`src/rtl/updown_seq_ctrl.sv`:
```
// Command sequencer for an external up/down counter: GOTO, BOUNCE and CLEAR
// commands arrive over a valid/ready handshake and steer the counter's enable, direction and clear.
module updown_seq_ctrl #(
   parameter int WIDTH     = 3,
   parameter int DWELL_CYC = 2
) (
   input  logic             clk,
   input  logic             reset_n,
   input  logic             cmd_valid,
   output logic             cmd_ready,
   input  logic [1:0]       cmd_mode,
   input  logic [WIDTH-1:0] cmd_target,
   input  logic [3:0]       cmd_passes,
   input  logic             abort,
   input  logic [WIDTH-1:0] cnt_q,
   output logic             cnt_en,
   output logic             cnt_up,
   output logic             cnt_clr,
   output logic             busy,
   output logic             done,
   output logic             err
);

   localparam int DW = (DWELL_CYC > 1) ? $clog2(DWELL_CYC + 1) : 1;

   localparam logic [1:0] MODE_GOTO   = 2'b00;
   localparam logic [1:0] MODE_BOUNCE = 2'b01;
   localparam logic [1:0] MODE_CLEAR  = 2'b10;

   typedef enum logic [2:0] {
      S_IDLE  = 3'd0,
      S_CLEAR = 3'd1,
      S_RUN   = 3'd2,
      S_DWELL = 3'd3,
      S_DONE  = 3'd4,
      S_FAIL  = 3'd5
   } state_t;

   state_t           state_q, state_d;
   logic [1:0]       mode_q, mode_d;
   logic [WIDTH-1:0] target_q, target_d;
   logic [3:0]       passes_q, passes_d;
   logic [3:0]       pass_cnt_q, pass_cnt_d;
   logic             leg_up_q, leg_up_d;
   logic [DW-1:0]    dwell_cnt_q, dwell_cnt_d;
   logic             cnt_up_q;

   logic [WIDTH-1:0] goal;
   logic             at_goal;

   // The counter is steered combinationally so that abort and arrival at the goal
   // take effect in the same cycle; direction is held while the counter is idle.
   always_comb begin
      goal      = leg_up_q ? target_q : '0;
      at_goal   = (cnt_q == goal);
      cnt_en    = (state_q == S_RUN) && !at_goal && !abort;
      cnt_up    = cnt_en ? (cnt_q < goal) : cnt_up_q;
      cnt_clr   = (state_q == S_CLEAR) && !abort;
      busy      = (state_q != S_IDLE);
      cmd_ready = (state_q == S_IDLE);
      done      = (state_q == S_DONE);
      err       = (state_q == S_FAIL);
   end

   always_comb begin
      state_d     = state_q;
      mode_d      = mode_q;
      target_d    = target_q;
      passes_d    = passes_q;
      pass_cnt_d  = pass_cnt_q;
      leg_up_d    = leg_up_q;
      dwell_cnt_d = dwell_cnt_q;

      case (state_q)
         S_IDLE: begin
            if (cmd_valid) begin
               mode_d     = cmd_mode;
               target_d   = cmd_target;
               passes_d   = (cmd_passes == 4'd0) ? 4'd1 : cmd_passes;
               pass_cnt_d = 4'd0;
               leg_up_d   = 1'b1;
               case (cmd_mode)
                  MODE_GOTO:   state_d = S_RUN;
                  MODE_CLEAR:  state_d = S_CLEAR;
                  MODE_BOUNCE: state_d = (cmd_target != '0) ? S_CLEAR : S_FAIL;
                  default:     state_d = S_FAIL;
               endcase
            end
         end

         S_CLEAR: begin
            if (abort) begin
               state_d = S_FAIL;
            end else if (mode_q == MODE_BOUNCE) begin
               state_d  = S_RUN;
               leg_up_d = 1'b1;
            end else begin
               state_d = S_DONE;
            end
         end

         // A bounce pass is complete only when the down leg lands on zero.
         S_RUN: begin
            if (abort) begin
               state_d = S_FAIL;
            end else if (at_goal) begin
               if (mode_q != MODE_BOUNCE) begin
                  state_d = S_DONE;
               end else if (leg_up_q) begin
                  state_d     = S_DWELL;
                  dwell_cnt_d = '0;
               end else if ((pass_cnt_q + 4'd1) == passes_q) begin
                  state_d = S_DONE;
               end else begin
                  pass_cnt_d  = pass_cnt_q + 4'd1;
                  state_d     = S_DWELL;
                  dwell_cnt_d = '0;
               end
            end
         end

         S_DWELL: begin
            if (abort) begin
               state_d = S_FAIL;
            end else if (dwell_cnt_q == DW'(DWELL_CYC - 1)) begin
               state_d  = S_RUN;
               leg_up_d = ~leg_up_q;
            end else begin
               dwell_cnt_d = dwell_cnt_q + DW'(1);
            end
         end

         S_DONE:  state_d = S_IDLE;
         S_FAIL:  state_d = S_IDLE;
         default: state_d = S_IDLE;
      endcase
   end

   always_ff @(posedge clk or negedge reset_n) begin
      if (!reset_n) begin
         state_q     <= S_IDLE;
         mode_q      <= MODE_GOTO;
         target_q    <= '0;
         passes_q    <= 4'd0;
         pass_cnt_q  <= 4'd0;
         leg_up_q    <= 1'b1;
         dwell_cnt_q <= '0;
         cnt_up_q    <= 1'b0;
      end else begin
         state_q     <= state_d;
         mode_q      <= mode_d;
         target_q    <= target_d;
         passes_q    <= passes_d;
         pass_cnt_q  <= pass_cnt_d;
         leg_up_q    <= leg_up_d;
         dwell_cnt_q <= dwell_cnt_d;
         cnt_up_q    <= cnt_up;
      end
   end

endmodule

```
`config.mk`:
```
export PLATFORM = ihp-sg13g2
export DESIGN_NAME = updown_seq_ctrl
export DESIGN_NICKNAME = d
export VERILOG_FILES = /design/src/rtl/updown_seq_ctrl.sv
export SDC_FILE = /design/constraint.sdc
export NUM_CORES = 1
export LEC_CHECK = 0
export ABC_AREA = 1
export BUFFER_PORTS_ARGS = -buffer_cell sg13g2_buf_2
export CAP_MARGIN = 20
export CORE_MARGIN = 20
export CORE_UTILIZATION = 30
export CTS_CLUSTER_DIAMETER = 50
export DETAILED_ROUTE_END_ITERATION = 8
export PLACE_DENSITY = 0.55
export SLEW_MARGIN = 20
export SYNTH_ARGS = -nofsm -noshare
export SYNTH_HDL_FRONTEND = slang
export SYNTH_SLANG_ARGS = --single-unit
```
`constraint.sdc`:
```
create_clock -name clk -period 1.4 [get_ports clk]
set_input_delay 0.28 -clock clk [delete_from_list [all_inputs] [get_ports clk]]
set_output_delay 0.28 -clock clk [all_outputs]
set_load 0.01 [all_outputs]
```
==> flow_metrics.tcl, run 1 <==
set metrics [dict create \
    clockBufferDepth 2 \
    mostFrequentLayoutCells "40 x nand2_1, 22 x buf_2, 21 x inv_1" \
    clock_power_share_pct 11.4 \
    vias 1167 \
    cp.required_ps 1120 \
    grt_use_total_pct 3.85 \
    status "finished clean" \
    power_frac_seq_pct 52.5 \
    dieArea_um2 16200 \
    clkLatencyLatePin_ps 190 \
    ys.warnings.count 1 \
    wl_metal4_um 46 \
    fmax_mhz 763 \
    syn_area_um2 2280 \
    synth_cells 172 \
    coreArea_um2 7220 \
    drive_gt1_share_pct 19.0 \
    holdBufCountCts 0 \
    antenna_left 0 \
    critPathKind "flip-flop to primary output" \
    metal2_length_um 2190 \
    fin_nets 229 \
    crit_family "simple AND/OR/NAND/NOR gates" \
    clkTransAtPathRegs_ps 40 \
    final_hold_viol_count 0 \
    grt_pass1_wl_um 6880 \
    synth.net_count 188 \
    setup_tns_ps 0 \
    drc 0 \
    port_buffers 22 \
    worst_path_max_delay_cell "dfrbpq_2" \
    tap_cells 0 \
    die_w_um 127 \
    viasPerCell 5.53 \
    htreeDepth 2 \
    dr.pass1.iters 4 \
    initial_core_util_pct 31.5 \
    p_int_mw 1.55 \
    finalCritPeriodShare_pct 93.6 \
    start_kind "flip-flop" \
    placementRows 22 \
    rsz0062_at_grt "no" \
    skew_ps 4.89 \
    p_total_mw 2.26 \
    cp_max_fo 5 \
    cts_root_buffer "buf_4" \
    synthToLayoutAreaGrowth_pct 15.8 \
    ys_seq_area_share_pct 43.0 \
    final_common_cell "nand2_1" \
    cp.arrival_ps 1030 \
    sw_frac_of_total_pct 31.3 \
    drv_fanout 0 \
    critPathMaxStageDelay_ps 210 \
    tritoncts "done" \
    hp-class "input port to flip-flop" \
    path_cells "inv_4 -> nand2_1 -> nor2_1 -> a21oi_1 -> nor4_2 -> a21o_1 -> buf_2" \
    grt_pass1_vias 1236 \
    power_per_cell_area_nw_per_um2 857 \
    dpl.hpwl_um 3270 \
    path_buf_inv 2 \
    period_minus_slack_ps 1310 \
    numCtsBuffers 5 \
    power_switching_mw 0.706 \
    antenna_found_initial 0 \
    fill_cells 488 \
    syn_area_per_cell_um2 13.2 \
    n_antenna_cell 0 \
    wl_per_cell_um 19.7 \
    combPwrFrac_pct 36.1 \
    leakagePower_nw 294 \
    crit_path_end_kind "primary output" \
    worst_slew_pin_slew_ps 233 \
    grt_max_degree 9 \
    maxSlewViolCount 0 \
    ys_ff_latch 20 \
    setup-violations-final 0 \
    cts.sinks 20 \
    drtIter0Drc 81 \
    yosysUniqueCellTypes 24 \
    irDropWorstVdd_mv 9.37 \
    overflow 0 \
    gp_congestion 0.496 \
    slew_headroom_pct 90.7 \
    wl_metal3_um 1920 \
    totalWireLength_um 4160 \
    io_pins 23 \
    drv_cap 0 \
    dieHeight_um 127 \
    synth_flop_cell "dfrbpq_1" \
]
-- cell usage after synthesis, drive strengths merged (3+ instances only) --
cell	instances	area, um^2
nor3	12	116
dfrbpq	20	980
nand2	41	301
nor2	20	145
inv	23	136
a21oi	11	111
buf	3	56.2
o21ai	14	127
nand3	14	127
-- path summary, 6_finish.rpt --
| path | from | endpoint | slack, ps | depth (start not counted) |
|---|---|---|---|---|
| setup / recovery | leg_up_q | cnt_up | 90 | 7 |
| max in group asynchronous | reset_n | dwell_cnt_q[1] | 790 | 2 |
| setup reg to reg | state_q[0] | leg_up_q | 160 | 8 |
| min in group asynchronous | reset_n | pass_cnt_q[0] | 310 | 1 |
| hold / removal | cmd_passes[2] | passes_q[2] | 260 | 3 |
| hold reg to reg | pass_cnt_q[2] | pass_cnt_q[2] | 310 | 2 |
-- power by group through the flow --
| stage | registers, mW | clock network [mW] | logic, mW |
|---|---|---|---|
| after global placement | 1.20 | 0 | 0.770 |
| after CTS | 1.19 | 0.269 | 0.788 |
| after detailed placement | 1.20 | 0 | 0.764 |
| after global routing | 1.21 | 0.292 | 0.923 |
| final | 1.19 | 0.258 | 0.816 |
| after floorplan | 1.17 | 0 | 0.597 |
-- per-stage QoR --
step / util (%) / cells / hold slack [ps] / setup WS, ps / area [um^2]
floorplan: - / 172 / 278 / 348 / 2280
global placement: 34.3 / 199 / 304 / 157 / 2480
detailed placement: 34.3 / 199 / 299 / 164 / 2480
CTS: 35.7 / 204 / 249 / 40.6 / 2580
global route: 36.5 / 211 / 255 / 0.821 / 2640
finish: 36.5 / 211 / 257 / 89.8 / 2640
-- layout make-up --
| class | instances | area (um^2) | area share [%] |
|---|---|---|---|
| multi-input cells | 126 | 1140 | 43.2 |
| flip-flops and latches | 20 | 982 | 37.2 |
| repair buffers | 37 | 308 | 11.7 |
| inverters | 23 | 136 | 5.16 |
| clock buffers | 5 | 72.6 | 2.75 |
-- state kept, by name, indices dropped and copies added (netlist names) --
| name | count |
|---|---|
| passes_q | 4 |
| target_q | 3 |
| dwell_cnt_q | 2 |
| state_q | 3 |
| cnt_up_q | 1 |
| leg_up_q | 1 |
| mode_q | 2 |
| pass_cnt_q | 4 |
-- worst min-delay path: cells and delay by family --
family,cells,cell delay [ps]
AOI/OAI and AO/OA,1,40
and+or+nand+nor,1,40
buffers and inverters,1,60
-- routing by layer --
layer   GRT usage (%)  part of all wire (%)
Metal3           6.67                    46
Metal2           9.02                    53
Metal4              0                   1.1
Metal5              0                     0
-- timing repair --
action / 4_1_cts / 5_1_grt
pin swaps: 0 / 3
resized for setup: 4 / 2
setup buffers: 0 / 7
endpoints found under the setup margin: 1 / 2
endpoints found under the hold margin: 0 / 0
gates cloned: 0 / 0
-- cell families after synthesis --
kind of cell           share of synthesized area [%]
AND/OR/NAND/NOR                                 33.5
AO/OA/AOI/OAI                                   12.2
buffers and inverters                           8.44
flip-flops                                      43.0
XOR/XNOR                                        1.27
multiplexers                                    1.59
(Power assumes the default switching activity.)
==> run 2: changes to the inputs <==
clock period = 1.3 ns   (was 1.4 ns; I/O delays follow)
==> flow_metrics.tcl, run 2 (synthesized netlist as in run 1, its figures left out) <==
set metrics [dict create \
    status "finished clean" \
    worst_slew_pin_slew_ps 226 \
    grt_pass1_wl_um 7030 \
    power_switching_mw 0.795 \
    port_buffers 22 \
    n_antenna_cell 0 \
    clkLatencyLatePin_ps 190 \
    tritoncts "done" \
    fmax_mhz 800 \
    initial_core_util_pct 31.5 \
    power_frac_seq_pct 51.7 \
    antenna_found_initial 0 \
    dpl.hpwl_um 3420 \
    slew_headroom_pct 91.0 \
    wl_per_cell_um 20.3 \
    final-seq-area_um2 982 \
    die_w_um 127 \
    stdcell_count 212 \
    viasPerCell 5.59 \
    multiInputGateArea_um2 1180 \
    totalWireLength_um 4310 \
    fill_cells 499 \
    placementRows 22 \
    dp.cells 200 \
    htreeDepth 2 \
    overflow 0 \
    combPwrFrac_pct 37.3 \
    grt_use_total_pct 3.94 \
    tap_cells 0 \
    cts.sinks 20 \
    grt_pass1_vias 1212 \
    wl_metal3_um 1860 \
    clockBufferDepth 2 \
    coreArea_um2 7220 \
    synthToLayoutAreaGrowth_pct 17.8 \
    clock_power_share_pct 11.1 \
    drtIter0Drc 65 \
    cp.arrival_ps 990 \
    critPathKind "flip-flop to primary output" \
    wl_metal4_um 59 \
    final_common_cell "nand2_1" \
    hp-class "input port to flip-flop" \
    dr.pass1.iters 4 \
    dieHeight_um 127 \
    drv_fanout 0 \
    metal2_length_um 2380 \
    drc 0 \
    top_regs "pass_cnt_q x4, passes_q x4" \
    p_total_mw 2.49 \
    rrSetupSlack_ps 160 \
    drv_cap 0 \
    skew_ps 2.33 \
    irDropWorstVdd_mv 14.6 \
    grt_max_degree 9 \
    cts_root_buffer "buf_4" \
    fin_nets 230 \
    leakagePower_nw 288 \
    antenna_left 0 \
    maxSlewViolCount 0 \
    final_hold_viol_count 0 \
    crit_path_end_kind "primary output" \
    dieArea_um2 16200 \
    start_kind "flip-flop" \
    io_pins 23 \
    clkTransAtPathRegs_ps 40 \
    gp_congestion 0.496 \
    vias 1185 \
    rsz0062_at_grt "yes" \
    drive_gt1_share_pct 24.1 \
    mostFrequentLayoutCells "33 x nand2_1, 23 x buf_2, 21 x inv_1" \
    whs_ps 240 \
    finalCritPeriodShare_pct 96.2 \
    setup-violations-final 0 \
    cp_max_fo 4 \
    power_per_cell_area_nw_per_um2 928 \
    holdBufCountCts 0 \
    cp.required_ps 1040 \
    sw_frac_of_total_pct 31.9 \
    period_minus_slack_ps 1250 \
    p_int_mw 1.69 \
    numCtsBuffers 5 \
]
run 2: cell count changes in the layout (fill, tap and decap cells not counted), sizes merged:
cell	previous run	this run
buf	42	43
run 2: worst paths after layout:
check                               from       endpoint  depth (start not counted)
setup reg to reg           pass_cnt_q[0]     state_q[2]                         10
max in group asynchronous        reset_n       cnt_up_q                          2
min in group asynchronous        reset_n  pass_cnt_q[1]                          1
hold reg to reg            pass_cnt_q[2]  pass_cnt_q[2]                          2
hold / removal               cmd_mode[0]      mode_q[0]                          3
setup / recovery                leg_up_q         cnt_up                          8
run 2: repair_timing:
action                                  CTS  global route
cloned                                    0             0
pin swaps                                 1             6
endpoints found under the setup margin    2             6
resized for setup                         7             9
setup buffers                             1             6
run 2: area by class of cell:
cell class / count / share of cell area, %
timing repair buffer: 38 / 11.8
multi-input combinational: 126 / 43.8
inverter: 23 / 5.07
clock buffer: 5 / 2.70
sequential: 20 / 36.6
run 2: per-stage QoR:
step	setup TNS [ps]	worst slack, ps	cell area (um^2)	util [%]
4_1_cts	0	0.871	2600	36.0
3_5_place_dp	0	36.0	2490	34.5
6_report	0	49.5	2680	37.1
3_3_place_gp	0	41.7	2490	34.5
5_1_grt	-28.0	-19.0	2680	37.1
2_1_floorplan	0	248	2280	-
run 2: worst max-delay path, stage by stage, from the launching register on:
cell and delay, ps:
dfrbpq_2 210, inv_4 40, nand2_2 40, nor2_2 50, nor3_2 130, nand2_1 100, nand2_2 50, a21o_1 100
buf_2 80
run 2: metal layers:
metal   share of wire (%)  up-vias  GRT usage (%)
Metal1                  -      661              -
Metal3                 43       14           6.40
Metal5                  0        -              0
Metal2                 55      510           9.76
Metal4                1.4        0              0
run 2: power groups by stage:
stage          clock, mW  sequential [mW]  combinational (mW)
2_1_floorplan          0             1.26               0.643
3_3_place_gp           0             1.30               0.844
3_5_place_dp           0             1.30               0.841
4_1_cts            0.285             1.28               0.882
5_1_grt            0.308             1.31                1.05
6_report           0.275             1.29               0.928
==> run 3: changes to the inputs <==
clock period = 1.2 ns   (was 1.3 ns; I/O delays follow)
==> flow_metrics.tcl, run 3 (synthesized netlist as in run 1, its figures left out) <==
set metrics [dict create \
    status "finished with violations" \
    failed_checks "setup timing" \
    drtIter0Drc 62 \
    hold_end "passes_q[2]" \
    irDropWorstVdd_mv 6.24 \
    power_switching_mw 0.860 \
    antenna_found_initial 0 \
    crit_family "simple AND/OR/NAND/NOR gates" \
    leakagePower_nw 289 \
    grt_use_total_pct 3.92 \
    power_per_cell_area_nw_per_um2 1000 \
    path_cells "inv_4 -> nand2_2 -> nor2_2 -> nor3_2 -> nand2_1 -> nand2_2 -> a21o_1 -> buf_2" \
    dieHeight_um 127 \
    setup-violations-final 1 \
    tap_cells 0 \
    drv_fanout 0 \
    metal2_length_um 2350 \
    dr.pass1.iters 4 \
    placementRows 22 \
    period_minus_slack_ps 1230 \
    cp.required_ps 960 \
    crit_path_end_kind "primary output" \
    top_regs "pass_cnt_q x4, passes_q x4" \
    wl_metal4_um 46 \
    r2r-end "pass_cnt_q[0]" \
    clkTransAtPathRegs_ps 40 \
    wl_metal3_um 1820 \
    overflow 0 \
    totalWireLength_um 4220 \
    coreArea_um2 7220 \
    initial_core_util_pct 31.5 \
    slew_headroom_pct 91.2 \
    path_buf_inv 2 \
    finalCritPeriodShare_pct 102 \
    power_frac_seq_pct 51.0 \
    p_int_mw 1.87 \
    rrSetupSlack_ps 50 \
    dieArea_um2 16200 \
    use_metal3_pct 6.17 \
    critPathKind "flip-flop to primary output" \
    tritoncts "done" \
    cp_max_fo 4 \
    worst_slack_ps -28.2 \
    hp-start "cmd_passes[2]" \
    drive_gt1_share_pct 24.7 \
    clockBufferDepth 2 \
    clkLatencyLatePin_ps 190 \
    gp_congestion 0.495 \
    rr_worst_depth 10 \
    worst_path_max_delay_cell "dfrbpq_2" \
    rsz0062_at_grt "yes" \
    grt-busiest-layer "Metal2" \
    sw_frac_of_total_pct 31.5 \
    pre_cts_ws_ps 24.1 \
    synthToLayoutAreaGrowth_pct 19.3 \
    combPwrFrac_pct 38.1 \
    n_antenna_cell 0 \
    final_hold_viol_count 0 \
    wl_per_cell_um 19.6 \
    fmax_mhz 814 \
    use_metal4_pct 0 \
    critPathMaxStageDelay_ps 210 \
    worst_slew_pin_slew_ps 221 \
    antenna_left 0 \
    fin_nets 233 \
    hp-class "input port to flip-flop" \
    hold_path_depth 3 \
    maxSlewViolCount 0 \
    grt_pass1_wl_um 6940 \
    clock_power_share_pct 10.9 \
    htreeDepth 2 \
    viasPerCell 5.54 \
    vias 1192 \
    grt_max_degree 9 \
    io_pins 23 \
    dpl.hpwl_um 3400 \
    drc 0 \
    drv_cap 0 \
    metal2_usage_pct 9.96 \
    port_buffers 22 \
    numCtsBuffers 5 \
    mostFrequentLayoutCells "35 x nand2_1, 22 x buf_2, 21 x inv_1" \
    cp_common_cell "nand2_2" \
    cts_root_buffer "buf_4" \
    grt_pass1_vias 1220 \
    setup_tns_ps -28.2 \
    cts.sinks 20 \
    final_common_cell "nand2_1" \
    die_w_um 127 \
    start_kind "flip-flop" \
    cp.arrival_ps 990 \
    skew_ps 6.13 \
    timing.rr.start "leg_up_q" \
]
[run 3: cell count changes in the layout (fill, tap and decap cells not counted), sizes merged]
cell,change
buf,+3
[run 3: final cells by class]
cell class / instances / area, um^2
clock buffers: 5 / 72.6
repair buffers: 41 / 352
inverters: 23 / 136
multi-input cells: 126 / 1170
fillers: 487 / 4510
flip-flops and latches: 20 / 985
[run 3: worst reg2reg max path: stages (launching register included)]
cell and delay (ps):
dfrbpq_2 210, inv_4 40, nand2_2 50, nand2_1 50, nand2_1 70, nor2_2 70
buf_1 80, nand3_1 130, a21oi_2 100, nand2_2 120, o21ai_1 110
[run 3: worst max path at each step]
stage	from	end	slack (ps)	depth (start not counted)
finish	leg_up_q	cnt_up	-30	8
global route	leg_up_q	pass_cnt_q[0]	-110	10
CTS	leg_up_q	cnt_up	-20	8
detailed placement	leg_up_q	pass_cnt_q[3]	20	8
global placement	leg_up_q	state_q[0]	30	11
floorplan	state_q[1]	pass_cnt_q[2]	150	9
[run 3: per-layer routing]
metal | up-vias | share of wire [%]
Metal1 | 669 | -
Metal2 | 507 | 56
Metal3 | 16 | 43
Metal4 | 0 | 1.1
Metal5 | - | 0
[run 3: power groups by stage]
stage | registers (mW) | logic, mW | clock network (mW)
finish | 1.39 | 1.04 | 0.298
global route | 1.42 | 1.18 | 0.337
floorplan | 1.37 | 0.696 | 0
detailed placement | 1.39 | 0.947 | 0
CTS | 1.39 | 1.01 | 0.309
global placement | 1.39 | 0.953 | 0
[run 3: what timing repair did]
item,CTS,global route
pin swaps,4,8
resized for setup,11,8
cloned,0,0
endpoints found under the setup margin,3,18
setup buffers,2,3
hold buffers,0,0
[run 3: stage by stage]
step	total power [mW]	std cells	area, um^2	hold slack [ps]	utilization (%)
finish	2.73	215	2720	221	37.6
global route	2.94	215	2720	220	37.6
CTS	2.70	212	2660	219	36.9
detailed placement	2.33	205	2530	298	35.0
global placement	2.34	205	2530	304	35.0
floorplan	2.06	172	2280	278	-
